===== config.mk =====
export PLATFORM = asap7
export DESIGN_NAME = crossbar_prog_ctrl
export DESIGN_NICKNAME = d
export VERILOG_FILES = /design/src/rtl/crossbar_pkg.sv /design/src/rtl/xbar_onehot_dec.sv /design/src/rtl/crossbar_prog_ctrl.sv
export SDC_FILE = /design/constraint.sdc
export NUM_CORES = 1
export LEC_CHECK = 0
export BUFFER_PORTS_ARGS = -buffer_cell BUFx2_ASAP7_75t_R
export CAP_MARGIN = 20
export CORE_MARGIN = 1
export CORE_UTILIZATION = 45
export CORNER = WC
export CTS_BUF_LIST = BUFx4_ASAP7_75t_R BUFx8_ASAP7_75t_R BUFx16f_ASAP7_75t_R
export CTS_CLUSTER_SIZE = 25
export DETAILED_ROUTE_END_ITERATION = 8
export GPL_TIMING_DRIVEN = 0
export PLACE_DENSITY_LB_ADDON = 0.2
export SYNTH_ARGS = -nofsm -noshare
export SYNTH_HDL_FRONTEND = slang
export SYNTH_SLANG_ARGS = --single-unit

===== constraint.sdc =====
# times in ps, capacitances in fF
create_clock -name wb_clk_i -period 720 [get_ports wb_clk_i]
set_input_delay 108 -clock wb_clk_i [delete_from_list [all_inputs] [get_ports wb_clk_i]]
set_output_delay 108 -clock wb_clk_i [all_outputs]
set_load 10 [all_outputs]

===== src/rtl/crossbar_pkg.sv =====
// Shared definitions for the ReRAM crossbar write-side controller and the
// compute datapath: default array geometry, controller states, response codes.
package crossbar_pkg;

    // Default array geometry, shared with the crossbar compute datapath
    localparam int unsigned XBAR_ROWS    = 32;
    localparam int unsigned XBAR_COLS    = 32;
    localparam int unsigned XBAR_LEVEL_W = 4;

    // Program-and-verify controller states
    typedef enum logic [2:0] {
        IDLE   = 3'd0,
        READ   = 3'd1,
        EVAL   = 3'd2,
        PULSE  = 3'd3,
        SETTLE = 3'd4,
        RESP   = 3'd5
    } state_t;

    // Response error codes
    typedef enum logic [1:0] {
        ERR_NONE   = 2'd0,
        ERR_BUDGET = 2'd1,
        ERR_TMO    = 2'd2,
        ERR_ADDR   = 2'd3
    } rsp_err_t;

    // Index width for n items; never collapses to zero bits
    function automatic int unsigned idx_w(input int unsigned n);
        return (n > 1) ? $clog2(n) : 1;
    endfunction

endpackage


===== src/rtl/xbar_onehot_dec.sv =====
// Binary index to one-hot decoder with enable.
// Ports:
//   en       - when low the output is all zeros
//   idx      - binary line index
//   onehot_c - one-hot line select (combinational); zero for idx >= N
module xbar_onehot_dec #(
    parameter int unsigned N  = 32,
    parameter int unsigned IW = 5
) (
    input  logic          en,
    input  logic [IW-1:0] idx,
    output logic [N-1:0]  onehot_c
);

    // Each line compares against its own index, so out-of-range indices decode to zero
    always_comb begin
        onehot_c = '0;
        for (int unsigned i = 0; i < N; i++) begin
            onehot_c[i] = en && (idx == IW'(i));
        end
    end

endmodule


===== src/rtl/crossbar_prog_ctrl.sv =====
// Write-side controller for the ReRAM crossbar. Accepts one cell-programming
// request and runs a program-and-verify loop: sense, compare against the
// target level, apply a SET or RESET pulse, settle, re-sense. Reports
// success / budget exhaustion / read timeout / bad address via valid/ready.
// Ports:
//   wb_clk_i, wb_rst_i          - clock, asynchronous active-high reset
//   req_valid/req_ready         - request handshake; req_row/col/level payload
//   wl_sel, bl_sel              - one-hot word/bit-line selects (READ, PULSE only)
//   set_en, reset_en            - pulse drives (raise / lower conductance)
//   read_en, rd_valid, rd_level - verify-read request and sensed result
//   rsp_valid/rsp_ready         - response handshake; rsp_ok/err/pulses payload
//   busy                        - controller not idle
// All outputs are registered; they are computed from the next state so they
// line up with the state register.
module crossbar_prog_ctrl
    import crossbar_pkg::*;
#(
    parameter int unsigned ROWS       = XBAR_ROWS,
    parameter int unsigned COLS       = XBAR_COLS,
    parameter int unsigned LEVEL_W    = XBAR_LEVEL_W,
    parameter int unsigned TOL        = 0,
    parameter int unsigned PULSE_CYC  = 8,
    parameter int unsigned SETTLE_CYC = 4,
    parameter int unsigned MAX_PULSES = 15,
    parameter int unsigned READ_TMO   = 64
) (
    input  logic                              wb_clk_i,
    input  logic                              wb_rst_i,
    input  logic                              req_valid,
    output logic                              req_ready,
    input  logic [idx_w(ROWS)-1:0]            req_row,
    input  logic [idx_w(COLS)-1:0]            req_col,
    input  logic [LEVEL_W-1:0]                req_level,
    output logic [ROWS-1:0]                   wl_sel,
    output logic [COLS-1:0]                   bl_sel,
    output logic                              set_en,
    output logic                              reset_en,
    output logic                              read_en,
    input  logic                              rd_valid,
    input  logic [LEVEL_W-1:0]                rd_level,
    output logic                              rsp_valid,
    input  logic                              rsp_ready,
    output logic                              rsp_ok,
    output logic [1:0]                        rsp_err,
    output logic [$clog2(MAX_PULSES+1)-1:0]   rsp_pulses,
    output logic                              busy
);

    localparam int unsigned RW      = idx_w(ROWS);
    localparam int unsigned CW      = idx_w(COLS);
    localparam int unsigned PW      = $clog2(MAX_PULSES + 1);
    localparam int unsigned TW      = $clog2(READ_TMO + 1);
    localparam int unsigned CYC_MAX = (PULSE_CYC > SETTLE_CYC) ? PULSE_CYC : SETTLE_CYC;
    localparam int unsigned CYW     = $clog2(CYC_MAX + 1);

    state_t               state_q, state_d;
    logic [RW-1:0]        row_q, row_d;
    logic [CW-1:0]        col_q, col_d;
    logic [LEVEL_W-1:0]   level_q, level_d;
    logic [LEVEL_W-1:0]   sense_q, sense_d;
    logic                 dir_set_q, dir_set_d;
    logic [PW-1:0]        pulses_q, pulses_d;
    logic [TW-1:0]        tmo_q, tmo_d;
    logic [CYW-1:0]       cyc_q, cyc_d;

    logic                 rsp_ok_d;
    logic [1:0]           rsp_err_d;
    logic [PW-1:0]        rsp_pulses_d;

    logic                 addr_bad_c;
    logic [LEVEL_W-1:0]   diff_c;
    logic                 within_tol_c;
    logic                 sel_en_c;
    logic [ROWS-1:0]      wl_sel_c;
    logic [COLS-1:0]      bl_sel_c;

    // Widen before comparing so non-power-of-two geometries are checked exactly
    assign addr_bad_c = (32'(req_row) >= ROWS) || (32'(req_col) >= COLS);

    // Unsigned absolute difference without wrap-around
    assign diff_c       = (sense_q >= level_q) ? (sense_q - level_q) : (level_q - sense_q);
    assign within_tol_c = (32'(diff_c) <= TOL);

    // Selects follow the next state so the registered copies match the state
    assign sel_en_c = (state_d == READ) || (state_d == PULSE);

    xbar_onehot_dec #(
        .N  (ROWS),
        .IW (RW)
    ) u_wl_dec (
        .en       (sel_en_c),
        .idx      (row_d),
        .onehot_c (wl_sel_c)
    );

    xbar_onehot_dec #(
        .N  (COLS),
        .IW (CW)
    ) u_bl_dec (
        .en       (sel_en_c),
        .idx      (col_d),
        .onehot_c (bl_sel_c)
    );

    // Next-state and datapath update
    always_comb begin
        state_d      = state_q;
        row_d        = row_q;
        col_d        = col_q;
        level_d      = level_q;
        sense_d      = sense_q;
        dir_set_d    = dir_set_q;
        pulses_d     = pulses_q;
        tmo_d        = tmo_q;
        cyc_d        = cyc_q;
        rsp_ok_d     = rsp_ok;
        rsp_err_d    = rsp_err;
        rsp_pulses_d = rsp_pulses;

        unique case (state_q)
            IDLE: begin
                if (req_valid) begin
                    row_d    = req_row;
                    col_d    = req_col;
                    level_d  = req_level;
                    pulses_d = '0;
                    tmo_d    = '0;
                    cyc_d    = '0;
                    if (addr_bad_c) begin
                        state_d      = RESP;
                        rsp_ok_d     = 1'b0;
                        rsp_err_d    = ERR_ADDR;
                        rsp_pulses_d = '0;
                    end else begin
                        state_d = READ;
                    end
                end
            end

            READ: begin
                // A result on the last allowed cycle still wins over the timeout
                if (rd_valid) begin
                    sense_d = rd_level;
                    state_d = EVAL;
                end else if (tmo_q == TW'(READ_TMO - 1)) begin
                    state_d      = RESP;
                    rsp_ok_d     = 1'b0;
                    rsp_err_d    = ERR_TMO;
                    rsp_pulses_d = pulses_q;
                end else begin
                    tmo_d = tmo_q + 1'b1;
                end
            end

            EVAL: begin
                if (within_tol_c) begin
                    state_d      = RESP;
                    rsp_ok_d     = 1'b1;
                    rsp_err_d    = ERR_NONE;
                    rsp_pulses_d = pulses_q;
                end else if (pulses_q == PW'(MAX_PULSES)) begin
                    state_d      = RESP;
                    rsp_ok_d     = 1'b0;
                    rsp_err_d    = ERR_BUDGET;
                    rsp_pulses_d = pulses_q;
                end else begin
                    dir_set_d = (sense_q < level_q);
                    pulses_d  = pulses_q + 1'b1;
                    cyc_d     = '0;
                    state_d   = PULSE;
                end
            end

            PULSE: begin
                if (cyc_q == CYW'(PULSE_CYC - 1)) begin
                    cyc_d   = '0;
                    state_d = SETTLE;
                end else begin
                    cyc_d = cyc_q + 1'b1;
                end
            end

            SETTLE: begin
                if (cyc_q == CYW'(SETTLE_CYC - 1)) begin
                    cyc_d   = '0;
                    tmo_d   = '0;
                    state_d = READ;
                end else begin
                    cyc_d = cyc_q + 1'b1;
                end
            end

            RESP: begin
                if (rsp_ready) begin
                    state_d      = IDLE;
                    rsp_ok_d     = 1'b0;
                    rsp_err_d    = ERR_NONE;
                    rsp_pulses_d = '0;
                end
            end

            default: begin
                state_d = IDLE;
            end
        endcase
    end

    // State, datapath and registered outputs; reset drops every drive at once
    always_ff @(posedge wb_clk_i or posedge wb_rst_i) begin
        if (wb_rst_i) begin
            state_q    <= IDLE;
            row_q      <= '0;
            col_q      <= '0;
            level_q    <= '0;
            sense_q    <= '0;
            dir_set_q  <= 1'b0;
            pulses_q   <= '0;
            tmo_q      <= '0;
            cyc_q      <= '0;
            req_ready  <= 1'b1;
            busy       <= 1'b0;
            read_en    <= 1'b0;
            set_en     <= 1'b0;
            reset_en   <= 1'b0;
            wl_sel     <= '0;
            bl_sel     <= '0;
            rsp_valid  <= 1'b0;
            rsp_ok     <= 1'b0;
            rsp_err    <= ERR_NONE;
            rsp_pulses <= '0;
        end else begin
            state_q    <= state_d;
            row_q      <= row_d;
            col_q      <= col_d;
            level_q    <= level_d;
            sense_q    <= sense_d;
            dir_set_q  <= dir_set_d;
            pulses_q   <= pulses_d;
            tmo_q      <= tmo_d;
            cyc_q      <= cyc_d;
            req_ready  <= (state_d == IDLE);
            busy       <= (state_d != IDLE);
            read_en    <= (state_d == READ);
            set_en     <= (state_d == PULSE) && dir_set_d;
            reset_en   <= (state_d == PULSE) && !dir_set_d;
            wl_sel     <= wl_sel_c;
            bl_sel     <= bl_sel_c;
            rsp_valid  <= (state_d == RESP);
            rsp_ok     <= rsp_ok_d;
            rsp_err    <= rsp_err_d;
            rsp_pulses <= rsp_pulses_d;
        end
    end

endmodule


# Yosys cells after proc, flatten, opt, wreduce, memory -nomap -nowiden
# Cells that the tools add are included.
# totals
input_bits	23
elab_cells	243
ff_bits	114
# classes
n_addsub	5
muxes	49
n_eq_ne	83
n_reduce_logical	83
magnitude_cmp	3
# op_table
op	count
$eq 5x5->1 const B	32
$eq 5x4->1 const B	16
$logic_and 1x1->1	66
$mux 4	13
$eq 5x3->1 const B	8
$mux 7	4
$mux 3	8
$pmux 7 s3	1
$eq 5x2->1 const B	4
$mux 5	4
$pmux 3 s6	1
$ne 2x2->1 const B	8
$pmux 4 s4	1
$pmux 4 s3	1
$eq 5x1->1 const B	2
$logic_not 5->1	2
$mux 2	5
$reduce_and 5->1	2
$eq 3x2->1 const B	3
$eq 3x3->1 const B	3
$reduce_bool 3->1	3
$add 4x1->4 const B	2
$mux 1	8
$pmux 4 s2	1
other kinds (20)	25

# Logic depth before layout (Yosys ltp)
# Gate-level depths: netlist of run 1.
# logic_depth
ltp_word	8
mapped_depth	9
ltp_nobuf	7

# Cells and area by module
# Synthesis of run 1 repeated with hierarchy kept, for this count alone.
# unflattened
hier_cells	501
area_unflattened_um2	75.758
# by_module_without_submodules
mod	n_inst	area_each_um2	cells_each
crossbar_prog_ctrl	1	65.435	395
xbar_onehot_dec	2	5.161	53

# Least setup slack after synthesis of run 1
# Ideal clock, no wire load.
# synth_path
path_type	register to register
start	reg state_q[1]
end	reg wl_sel[4]
setup_slack_ps	209.1
setup_time_ps	33.9
t_arrival_ps	476.9
required_ps	686.1
path_stages_with_launch	9
path_cell_list	DFFASRHQNx1 BUFx12f AND2x4 OA211x2 OR3x1 AOI211x1 BUFx6f AND3x1 AND2x2
# synth_via
elab_chain_cells	6
# synth_rtl
item	line	source
start, declared	crossbar_prog_ctrl.sv:56	state_t state_q, state_d;
start signal, assigned	crossbar_prog_ctrl.sv:232	state_q <= state_d;
$mux 3	crossbar_prog_ctrl.sv:145	end else if (tmo_q == TW'(READ_TMO - 1)) begin
$mux 3	crossbar_prog_ctrl.sv:142	if (rd_valid) begin
$pmux 3 s6	crossbar_prog_ctrl.sv:120	unique case (state_q)
$eq 3x1->1 / $eq 3x2->1 (equally long branches)	crossbar_prog_ctrl.sv:85	assign sel_en_c = (state_d == READ) || (state_d == PULSE);
$logic_or 1x1->1	crossbar_prog_ctrl.sv:85	
$logic_and 1x1->1 *	xbar_onehot_dec.sv:19	onehot_c[i] = en && (idx == IW'(i));
named net u_wl_dec.onehot_c[4]	xbar_onehot_dec.sv:12	output logic [N-1:0] onehot_c
end signal, assigned	crossbar_prog_ctrl.sv:246	wl_sel <= wl_sel_c;
end, declared	crossbar_prog_ctrl.sv:34	output logic [ROWS-1:0] wl_sel,
# Mark *: on every way through the listed nets, which the timed path passes. The rest lies on a longest branch.
# A chain may end at the register's enable or synchronous reset.

# Final worst setup path of run 1
# layout_path
start	reg state_q[1]
end	reg wl_sel[6]
# The elaborated chain is that of the path after synthesis.

==> run metrics, run 1 <==
max incr delay on CP 105 ps; power density over cell area 7900 mW/mm^2; die footprint 229 um^2; Initial Util 45.8%; grt peak-use layer M2; result of the run finished, final reports clean; DRC viols 0; Critical Path Source Type flop; f_max 1740 MHz; gpl congestion 0.527; crit path cell chain BUFx12f, AND2x4, OA211x2, OR3x1, AOI211x1, BUFx6f, AND3x1, AND2x2; grt ovf 0; RSZ-0062 raised after global routing no; CP max stage cell DFFASRHQNx1; GR Util All Layers 7.82%; vias in the first global route 4,850; WL per Instance 1.62 um; final net count 781; port bufs 99; Clock transition at path regs 20 ps; proportion of layout cells with a drive suffix above 1 39.4%; Final Hold Viols 0; Post-Syn Area 77.5 um^2; largest family of logic cells by synthesized area simple AND/OR/NAND/NOR gates; CTS buffer count 17; post-synthesis sequential area ratio 55.8%; Synth Flop Type DFFASRHQNx1; synth cell count leaders DFFASRHQNx1 (114), INVx1 (98), AND2x2 (82), NAND2x1 (29), AND3x1 (26); synth top area cells DFFASRHQNx1 (56%), AND2x2 (9.3%), INVx1 (5.5%); CP endpoint kind flop; Post-synth ARST share 100%; Post-DP HPWL 1070 um; largest net degree at the start of global routing 48; critical path arrival 696 ps; DR vias 5,079; M3 WL 723 um; first-pass GRT wire length 2280 um; clock latency on the worst-skew pair 159 ps; Slew Viols, Final 0; Post-Synthesis Cells 513; Pwr Total 0.797 mW; count leader, synth DFFASRHQNx1; dpl cell area 93.3 um^2; Area growth, synth to finish 30.1%; Yosys reg bits 114; ANT nets after route 0; Slew headroom 48.6%; largest fanout on the critical path 10; H-tree Lvls 4; M4 usage 2.93%; Hold Path Class input pin to flop; wl on M2 512 um; Worst-Margin Slew 164 ps; CTS tree built; Initial DRC Count 99; Syn. warnings 1; grt M3 use 16.0%; Register-to-Register Setup Slack 144 ps; Initial DRT Pass Iterations 3; Setup TNS 0 ps; Leakage Power 1110 nW; Die H 15.1 um; Final Cell Area 101 um^2; Die Wd 15.1 um; Rows 48; post-synth top area cell DFFASRHQNx1; Yosys cell types 44; adder-cell share of the synthesized area 0%; top-area cell type share of the netlist area 55.8%; Mean Syn Cell Area 0.151 um^2; M4 WL 114 um; Ports 100; diode count 0; clk_skew 12.8 ps; DRT Wirelength 1400 um; CTS max path bufs 2; VDD IR max 2.27 mV; clk sinks 114; Core ar. 169 um^2; crit share post-route 80.0%; complex-gate fraction of the synthesized area 10.9%; simple-gate share of the synthesized area 23.7%; final core utilization 59.5%; XOR/XNOR Fraction of Synth Area 1.03%; Max-cap violations 0; WS Path Type flop to flop; Crit path required time 840 ps; Finish-stage setup viols 0; GRT M2 Usage 16.7%; DR vias/cell 5.86; Root Buffer BUFx4; fin crit period 576 ps
==> metal layers <==
metal  vias to the layer above  share of wire [%]
M3                         235                 52
M4                          64                8.1
M7                           -                  0
M2                        2796                 37
M6                           0                  0
M1                        1984                  -
M5                           0                3.6
==> cells in the final DEF (no fill, tap or decap), drive strengths merged, types with 5 or more instances in the layout <==
cell	count
NOR2	12
OR4	6
OR2	14
OR3	12
AO21	11
AND3	27
NAND2	31
AND4	7
OA21	19
OAI21	11
AOI21	12
INV	110
AO32	5
TIEHI	114
DFFASRHQN	114
AND2	83
BUF	156
==> flip-flops by register name (all words and copies together), names as in the netlist, 2 cells and up <==
name,cells
sense_q,4
cyc_q,4
row_q,5
rsp_err,2
pulses_q,4
bl_sel,32
state_q,3
level_q,4
rsp_pulses,4
wl_sel,32
tmo_q,7
col_q,5
==> critical path, delay by kind of cell, from the launching register on <==
kind | cells | cell delay (ps)
AOI/OAI and AO/OA | 2 | 144
and+or+nand+nor | 4 | 181
DFF | 1 | 105
buffers and inverters | 2 | 106
==> cells by family (layout without fill, tap and decap cells) <==
| group | Yosys count | in the layout |
|---|---|---|
| AOI/OAI and AO/OA | 73 | 73 |
| DFF | 114 | 114 |
| other | 1 | 114 |
| xor gates and xnor gates | 5 | 5 |
| buffers and inverters | 121 | 266 |
| and+or+nand+nor | 199 | 199 |
==> path summary, 6_finish.rpt <==
check,startpoint,to,depth (start not counted)
max,state_q[1],wl_sel[6],8
min,req_row[3],row_q[3],3
max reg2reg,state_q[1],wl_sel[6],8
min reg2reg,tmo_q[6],tmo_q[6],1
max in group asynchronous,wb_rst_i,req_ready,5
min in group asynchronous,wb_rst_i,sense_q[2],4
==> final cells by class <==
type / instances / area (um^2)
fillers: 914 / 68.5
flip-flops and latches: 114 / 43.2
inverters: 101 / 4.64
repair buffers: 113 / 8.85
well taps: 96 / 2.80
clock inverters: 9 / 0.685
tie cells: 114 / 4.99
multi-input cells: 277 / 27.6
clock buffers: 23 / 5.99
plain buffers: 20 / 2.04
==> power breakdown <==
group          internal, mW  switching (mW)  total (mW)
registers             0.169          0.0241       0.193
logic                 0.149           0.238       0.388
clock network         0.146          0.0690       0.216
==> through the flow <==
step / worst slack [ps] / hold WS (ps) / instances
after global placement: 146 / 80.4 / 821
final: 144 / 4.64 / 867
after detailed placement: 152 / 83.1 / 823
after floorplan: 209 / 77.8 / 626
after global routing: 125 / 0.121 / 867
after CTS: 141 / 2.08 / 867
==> repair_timing <==
item	in CTS	in global routing
resized for setup	0	0
hold endpoints to repair	39	0
setup buffers	0	0
hold buffers	12	0
(Power assumes the default switching activity.)
==> run 2: changes to the inputs <==
- ABC_AREA: unset -> 1
- clock period: 720 -> 580 ps (I/O delays scaled with it)
==> run 2 against run 1 <==
- worst hold slack lost 3.7 ps
- core utilization grew 0.78 points
- register-to-register slack worse by 120 ps
- largest power group unchanged
- sequential power up 17%
- worst setup slack lost 120 ps
- via count increased by 3.0%
- synthesized cell count is 11% higher
- clock power grew 26%
- clock skew is 2.2 ps higher
- power up 28%
==> run metrics, run 2 <==
Clock power frac 26.8% (-0.3 points); port bufs 99 (unchanged); result of the run finished, final reports clean; power density over cell area 9480 mW/mm^2 (+20%); RR Startpoint state_q[0]; Post-synth ARST share 100% (unchanged); wl on M2 523 um (+2.1%); post-synth top area cell DFFASRHQNx1; Fill cells 912 (-0.22%); Crit path required time 695 ps (-145 ps); Slew Viols, Final 0 (unchanged); RSZ-0062 raised after global routing no; final hold slack 0.904 ps (-3.73 ps); Post-Synthesis Cells 571 (+11%); top-area cell type share of the netlist area 52.5% (-3.2 points); Pwr Total 1.02 mW (+28%); largest fanout on the critical path 8 (-2); grt ovf 0 (unchanged); Post-DP HPWL 1120 um (+4.6%); final core utilization 60.3% (+0.78 points); Initial Util 46.3% (+0.49 points); synth top area cells DFFASRHQNx1 (53%), NOR2x1 (11%), NAND2x1 (7.5%); DR vias 5,231 (+3.0%); Regs by FF count bl_sel (32), wl_sel (32), tmo_q (7); proportion of layout cells with a drive suffix above 1 29.6% (-9.8 points); final setup margin 27.3 ps (-116 ps); FF-to-FF path depth 10 (+2); CTS max path bufs 2 (unchanged); Sw Ratio 45.7% (+4.1 points); Register-to-Register Setup Slack 27 ps (-116 ps); DRC viols 0 (unchanged); Slew headroom 49.7% (+1.1 points); post-synthesis sequential area ratio 52.5% (-3.2 points); Root Buffer BUFx4; P_int 0.552 mW (+19%); commonest cells after routing, fill and taps aside BUFx2 (135), INVx1 (120), DFFASRHQNx1 (114), TIEHIx1 (114), NOR2x1 (101); commonest non-fill, non-tap cell in the layout BUFx2; Rows 49 (+2.1%); DR vias/cell 5.52 (-5.8%); Die Wd 15.5 um (+2.6%); largest net degree at the start of global routing 48 (unchanged); die footprint 241 um^2 (+5.3%); CTS buffer count 17 (unchanged); CTS tree built; M3 WL 793 um (+9.7%); DRT Wirelength 1480 um (+5.4%); WL per Instance 1.56 um (-3.6%); Leakage Power 1080 nW (-2.3%); Finish-stage setup viols 0 (unchanged); Core ar. 178 um^2 (+5.0%); Area growth, synth to finish 30.4%; clk sinks 114 (unchanged); R2R Path End tmo_q[0]; GR Util All Layers 7.95% (+0.12 points); clk_skew 15.0 ps (+2.25 ps); diode count 0 (unchanged); Mean Syn Cell Area 0.144 um^2 (-4.6%); f_max 1810 MHz (+4.3%); part of the power in registers 22.1% (-2.2 points); Max-cap violations 0 (unchanged); Clock transition at path regs 20 ps (about the same); crit share post-route 95.3% (+15 points); clock latency on the worst-skew pair 160 ps (about the same); synth cell count leaders INVx1 (121), DFFASRHQNx1 (114), NOR2x1 (101), NAND2x1 (71), OAI21x1 (26); Setup TNS 0 ps (unchanged); Hold Path Class input pin to asynchronous set/reset pin; ANT nets after route 0 (unchanged); VDD IR max 3.00 mV (+32%); Synth Flop Type DFFASRHQNx1; pre-CTS WS 5.16 ps (-147 ps); Yosys reg bits 114 (unchanged); Yosys cell types 34 (-23%); count leader, synth INVx1; critical path arrival 668 ps (-29 ps); M4 WL 94 um (-18%); CP endpoint kind flop; Ports 100 (unchanged); fin crit period 553 ps (-23.5 ps); gpl congestion 0.535 (+1.5%); Initial DRT Pass Iterations 4 (+1); WS Path Type flop to flop; Final Hold Viols 0 (unchanged); H-tree Lvls 4 (unchanged); switching power 0.465 mW (+40%); Worst-Margin Slew 161 ps (-3.52 ps); Initial DRC Count 111 (+12%); vias in the first global route 5,142 (+6.0%); Die H 15.5 um (+2.6%); first-pass GRT wire length 2470 um (+8.4%); Post-Syn Area 82.3 um^2 (+6.2%); Syn. warnings 1 (unchanged); final net count 860 (+10%); Critical Path Source Type flop; Combinational Power Share 51.1% (+2.4 points)
[run 2: worst max-delay path by stage]
stage / start / end / cells past startpoint
after floorplan: state_q[2] / bl_sel[19] / 10
after global placement: state_q[2] / wl_sel[19] / 8
after detailed placement: state_q[2] / bl_sel[24] / 10
after CTS: state_q[0] / bl_sel[24] / 10
after global routing: state_q[0] / tmo_q[3] / 10
final: state_q[0] / tmo_q[0] / 10
[run 2: kinds of logic (layout without fill, tap and decap cells)]
family | count (synthesis) | after routing | synth area share, %
other | 1 | 114 | 0.0532
AND/OR/NAND/NOR | 235 | 235 | 27.7
AO/OA/AOI/OAI | 67 | 67 | 8.82
flip-flops | 114 | 114 | 52.5
buffers and inverters | 146 | 312 | 9.41
adder cells (fa/ha/maj) | 1 | 1 | 0.159
XOR/XNOR | 7 | 7 | 1.36
[run 2: timing repair]
action                                 4_1_cts  5_1_grt
setup buffers                                2        1
endpoints found under the hold margin       44        3
resized for setup                            0        0
setup endpoints to repair                    3       38
pin swaps                                    0        1
hold buffers                                27        3
[run 2: metrics by stage]
| stage | instance area [um^2] | instances |
|---|---|---|
| 5_1_grt | 107 | 948 |
| 3_3_place_gp | 97.3 | 881 |
| 4_1_cts | 107 | 944 |
| 6_report | 107 | 948 |
| 3_5_place_dp | 98.1 | 883 |
| 2_1_floorplan | 87.2 | 684 |
[run 2: layout make-up]
type	instances	area, um^2	area share (%)
Buffer	14	1.76	1.64
Clock buffer	21	5.79	5.39
Clock inverter	11	0.977	0.910
Inverter	132	6.04	5.63
Multi-Input combinational cell	310	31.3	29.2
Sequential cell	114	43.2	40.3
Tap cell	98	2.86	2.66
Tie cell	114	4.99	4.65
Timing Repair Buffer	134	10.4	9.68
[run 2: power groups by stage]
stage | Clock, mW | Combinational, mW | Sequential (mW)
after floorplan | 0 | 0.451 | 0.225
after global placement | 0 | 0.512 | 0.228
after detailed placement | 0 | 0.518 | 0.229
after CTS | 0.274 | 0.523 | 0.225
after global routing | 0.283 | 0.546 | 0.228
final | 0.272 | 0.520 | 0.225
[run 2: layer usage]
layer	part of all wire (%)	GRT usage [%]
M2	35	16.2
M3	54	16.9
M4	6.4	2.68
M5	4.5	3.10
M6	0	0
M7	0	0
[run 2: critical path, cell delays in order, from the launching register on]
cell,delay [ps]
DFFASRHQNx1,125
NAND2x2,62
NOR2x2,43
INVx2,34
NOR2x1,24
NOR2x1,20
NAND2x1,23
NOR3x2,55
BUFx2,59
NAND2x2,36
OAI21x1,27
==> run 3: changes to the inputs <==
- BUFFER_PORTS_ARGS: -buffer_cell BUFx2_ASAP7_75t_R -> -buffer_cell BUFx4_ASAP7_75t_R
- CORE_UTILIZATION: 45 -> 58
==> run 3 against run 2 <==
- global-route usage up 2.0 points
- critical endpoint is now tmo_q[3]
- sequential share of layout area down 0.83 points
- register-to-register slack worse by 3 ps
- worst setup slack worse by 2.7 ps
- via count up 2.4%
- largest power group unchanged
- largest cell class unchanged
- worst hold slack better by 9.6 ps
- cell count down 1.8%
- die area down 20%
==> run metrics, run 3 (same netlist as run 2, synthesis figures left out) <==
R2R Path End tmo_q[3]; Core ar. 138 um^2 (-22%); Initial DRC Count 90 (-19%); Fill cells 634 (-30%); RSZ-0062 raised after global routing no; DR vias/cell 5.75 (+4.2%); proportion of layout cells with a drive suffix above 1 29.2% (-0.42 points); Die Wd 13.9 um (-10%); Setup TNS 0 ps (unchanged); DRT Wirelength 1490 um (+1.1%); largest net degree at the start of global routing 52 (+8.3%); clk sinks 114 (unchanged); Register-to-Register Setup Slack 25 ps (-3 ps); VDD IR max 4.75 mV (+58%); Final Hold Viols 0 (unchanged); port bufs 99 (unchanged); clock latency on the worst-skew pair 156 ps (-4 ps); Max-cap violations 0 (unchanged); CTS buffer count 17 (unchanged); DR vias 5,355 (+2.4%); Worst-Margin Slew 164 ps (+2.62 ps); FF+latch area 43.2 um^2 (unchanged); non-filler instance count after layout 931 (-1.8%); final net count 855 (-0.58%); f_max 1800 MHz (-0.48%); RR Startpoint state_q[2]; Slew headroom 48.9% (-0.82 points); power density over cell area 9340 mW/mm^2 (-1.5%); Die H 13.9 um (-10%); Hold Path Class input pin to flop; WL per Instance 1.60 um (+2.9%); Crit path required time 695 ps (about the same); largest fanout on the critical path 8 (unchanged); vias in the first global route 5,262 (+2.3%); crit share post-route 95.7% (+0.46 points); clk_skew 10.2 ps (-4.83 ps); fin crit period 555 ps (+2.68 ps); commonest cells after routing, fill and taps aside INVx1 (120), DFFASRHQNx1 (114), TIEHIx1 (114); Ports 100 (unchanged); Regs by FF count bl_sel (32), wl_sel (32), tmo_q (7); Area growth, synth to finish 33.1%; grt ovf 0 (unchanged); Post-DP HPWL 1130 um (+0.59%); commonest non-fill, non-tap cell in the layout INVx1; Initial DRT Pass Iterations 3 (-1); Finish-stage setup viols 0 (unchanged); GR Util All Layers 9.99% (+2.0 points); CTS tree built; Root Buffer BUFx4; Critical Path Source Type flop; Critical Path Source state_q[2]; H-tree Lvls 4 (unchanged); critical path arrival 671 ps (+3 ps); Rows 43 (-12%); result of the run finished, final reports clean; Clock transition at path regs 20 ps (about the same); FF-to-FF path depth 11 (+1); dpl cells 871 (-1.4%); CP endpoint kind flop; diode count 0 (unchanged); Hold Crit Start req_col[2]; gpl congestion 0.543 (+1.7%); CTS max path bufs 2 (unchanged); ANT nets after route 0 (unchanged); Leakage Power 1230 nW (+13%); end point of the critical path tmo_q[3]; WS Path Type flop to flop; DRC viols 0 (unchanged); Slew Viols, Final 0 (unchanged); Initial Util 59.7% (+13 points); die footprint 194 um^2 (-20%); first-pass GRT wire length 2450 um (-0.85%); Multi-input gate area 31.3 um^2 (unchanged)
run 3: metal layers:
metal	share of wire, %	global-route usage (%)	routed length (um)	vias to the layer above
M7	0	0	0	-
M6	0	0	0	0
M5	4.7	4.05	70	0
M4	7.7	3.36	115	88
M3	56	22.4	834	276
M2	32	19.0	474	2908
M1	-	-	-	2083
run 3: cell type report:
| type | instances | share of cell area, % |
|---|---|---|
| Tap cell | 86 | 2.29 |
| Timing Repair Buffer | 129 | 11.9 |
| Buffer | 14 | 1.61 |
| Clock buffer | 19 | 4.96 |
| Multi-Input combinational cell | 310 | 28.6 |
| Tie cell | 114 | 4.55 |
| Sequential cell | 114 | 39.5 |
| Inverter | 132 | 5.51 |
| Clock inverter | 13 | 1.14 |
run 3: worst max-delay path, cell delays in order (launching register included):
cell and delay (ps):
DFFASRHQNx1 123, BUFx3 48, INVx1 24, AND3x2 59
INVx1 24, NOR2x1 19, NOR2x1 27, NAND2x2 62
INVx2 39, NOR2x2 24, NAND2x2 36, OAI21x1 28
run 3: power breakdown:
part,leakage (nW),internal (mW),switching [mW]
clock network,134,0.171,0.0901
logic,870,0.188,0.348
registers,225,0.199,0.0268
total,1230,0.557,0.465
run 3: per-stage QoR:
step	power [mW]	area (um^2)	setup slack, ps	util, %	hold slack (ps)
6_report	1.02	110	24.7	79.4	10.5
5_1_grt	1.06	110	4.58	79.4	4.36
4_1_cts	1.03	109	0.862	79.0	0.483
3_5_place_dp	0.760	101	8.43	73.1	94.2
3_3_place_gp	0.753	99.9	16.4	72.4	92.7
2_1_floorplan	0.676	87.2	58.5	-	87.9
run 3: how the worst min path moves through the flow:
stage	to	slack [ps]	depth (start not counted)
after floorplan	pulses_q[3]	88	1
after global routing	col_q[2]	4	3
after detailed placement	pulses_q[3]	94	1
after CTS	row_q[1]	0.5	4
final	col_q[2]	11	3
after global placement	pulses_q[3]	93	1
run 3: repair_timing:
action / CTS / global route
setup buffers: 0 / 4
endpoints found under the hold margin: 27 / 4
hold buffers: 20 / 4
gates resized for setup: 0 / 0
setup endpoints to repair: 0 / 40
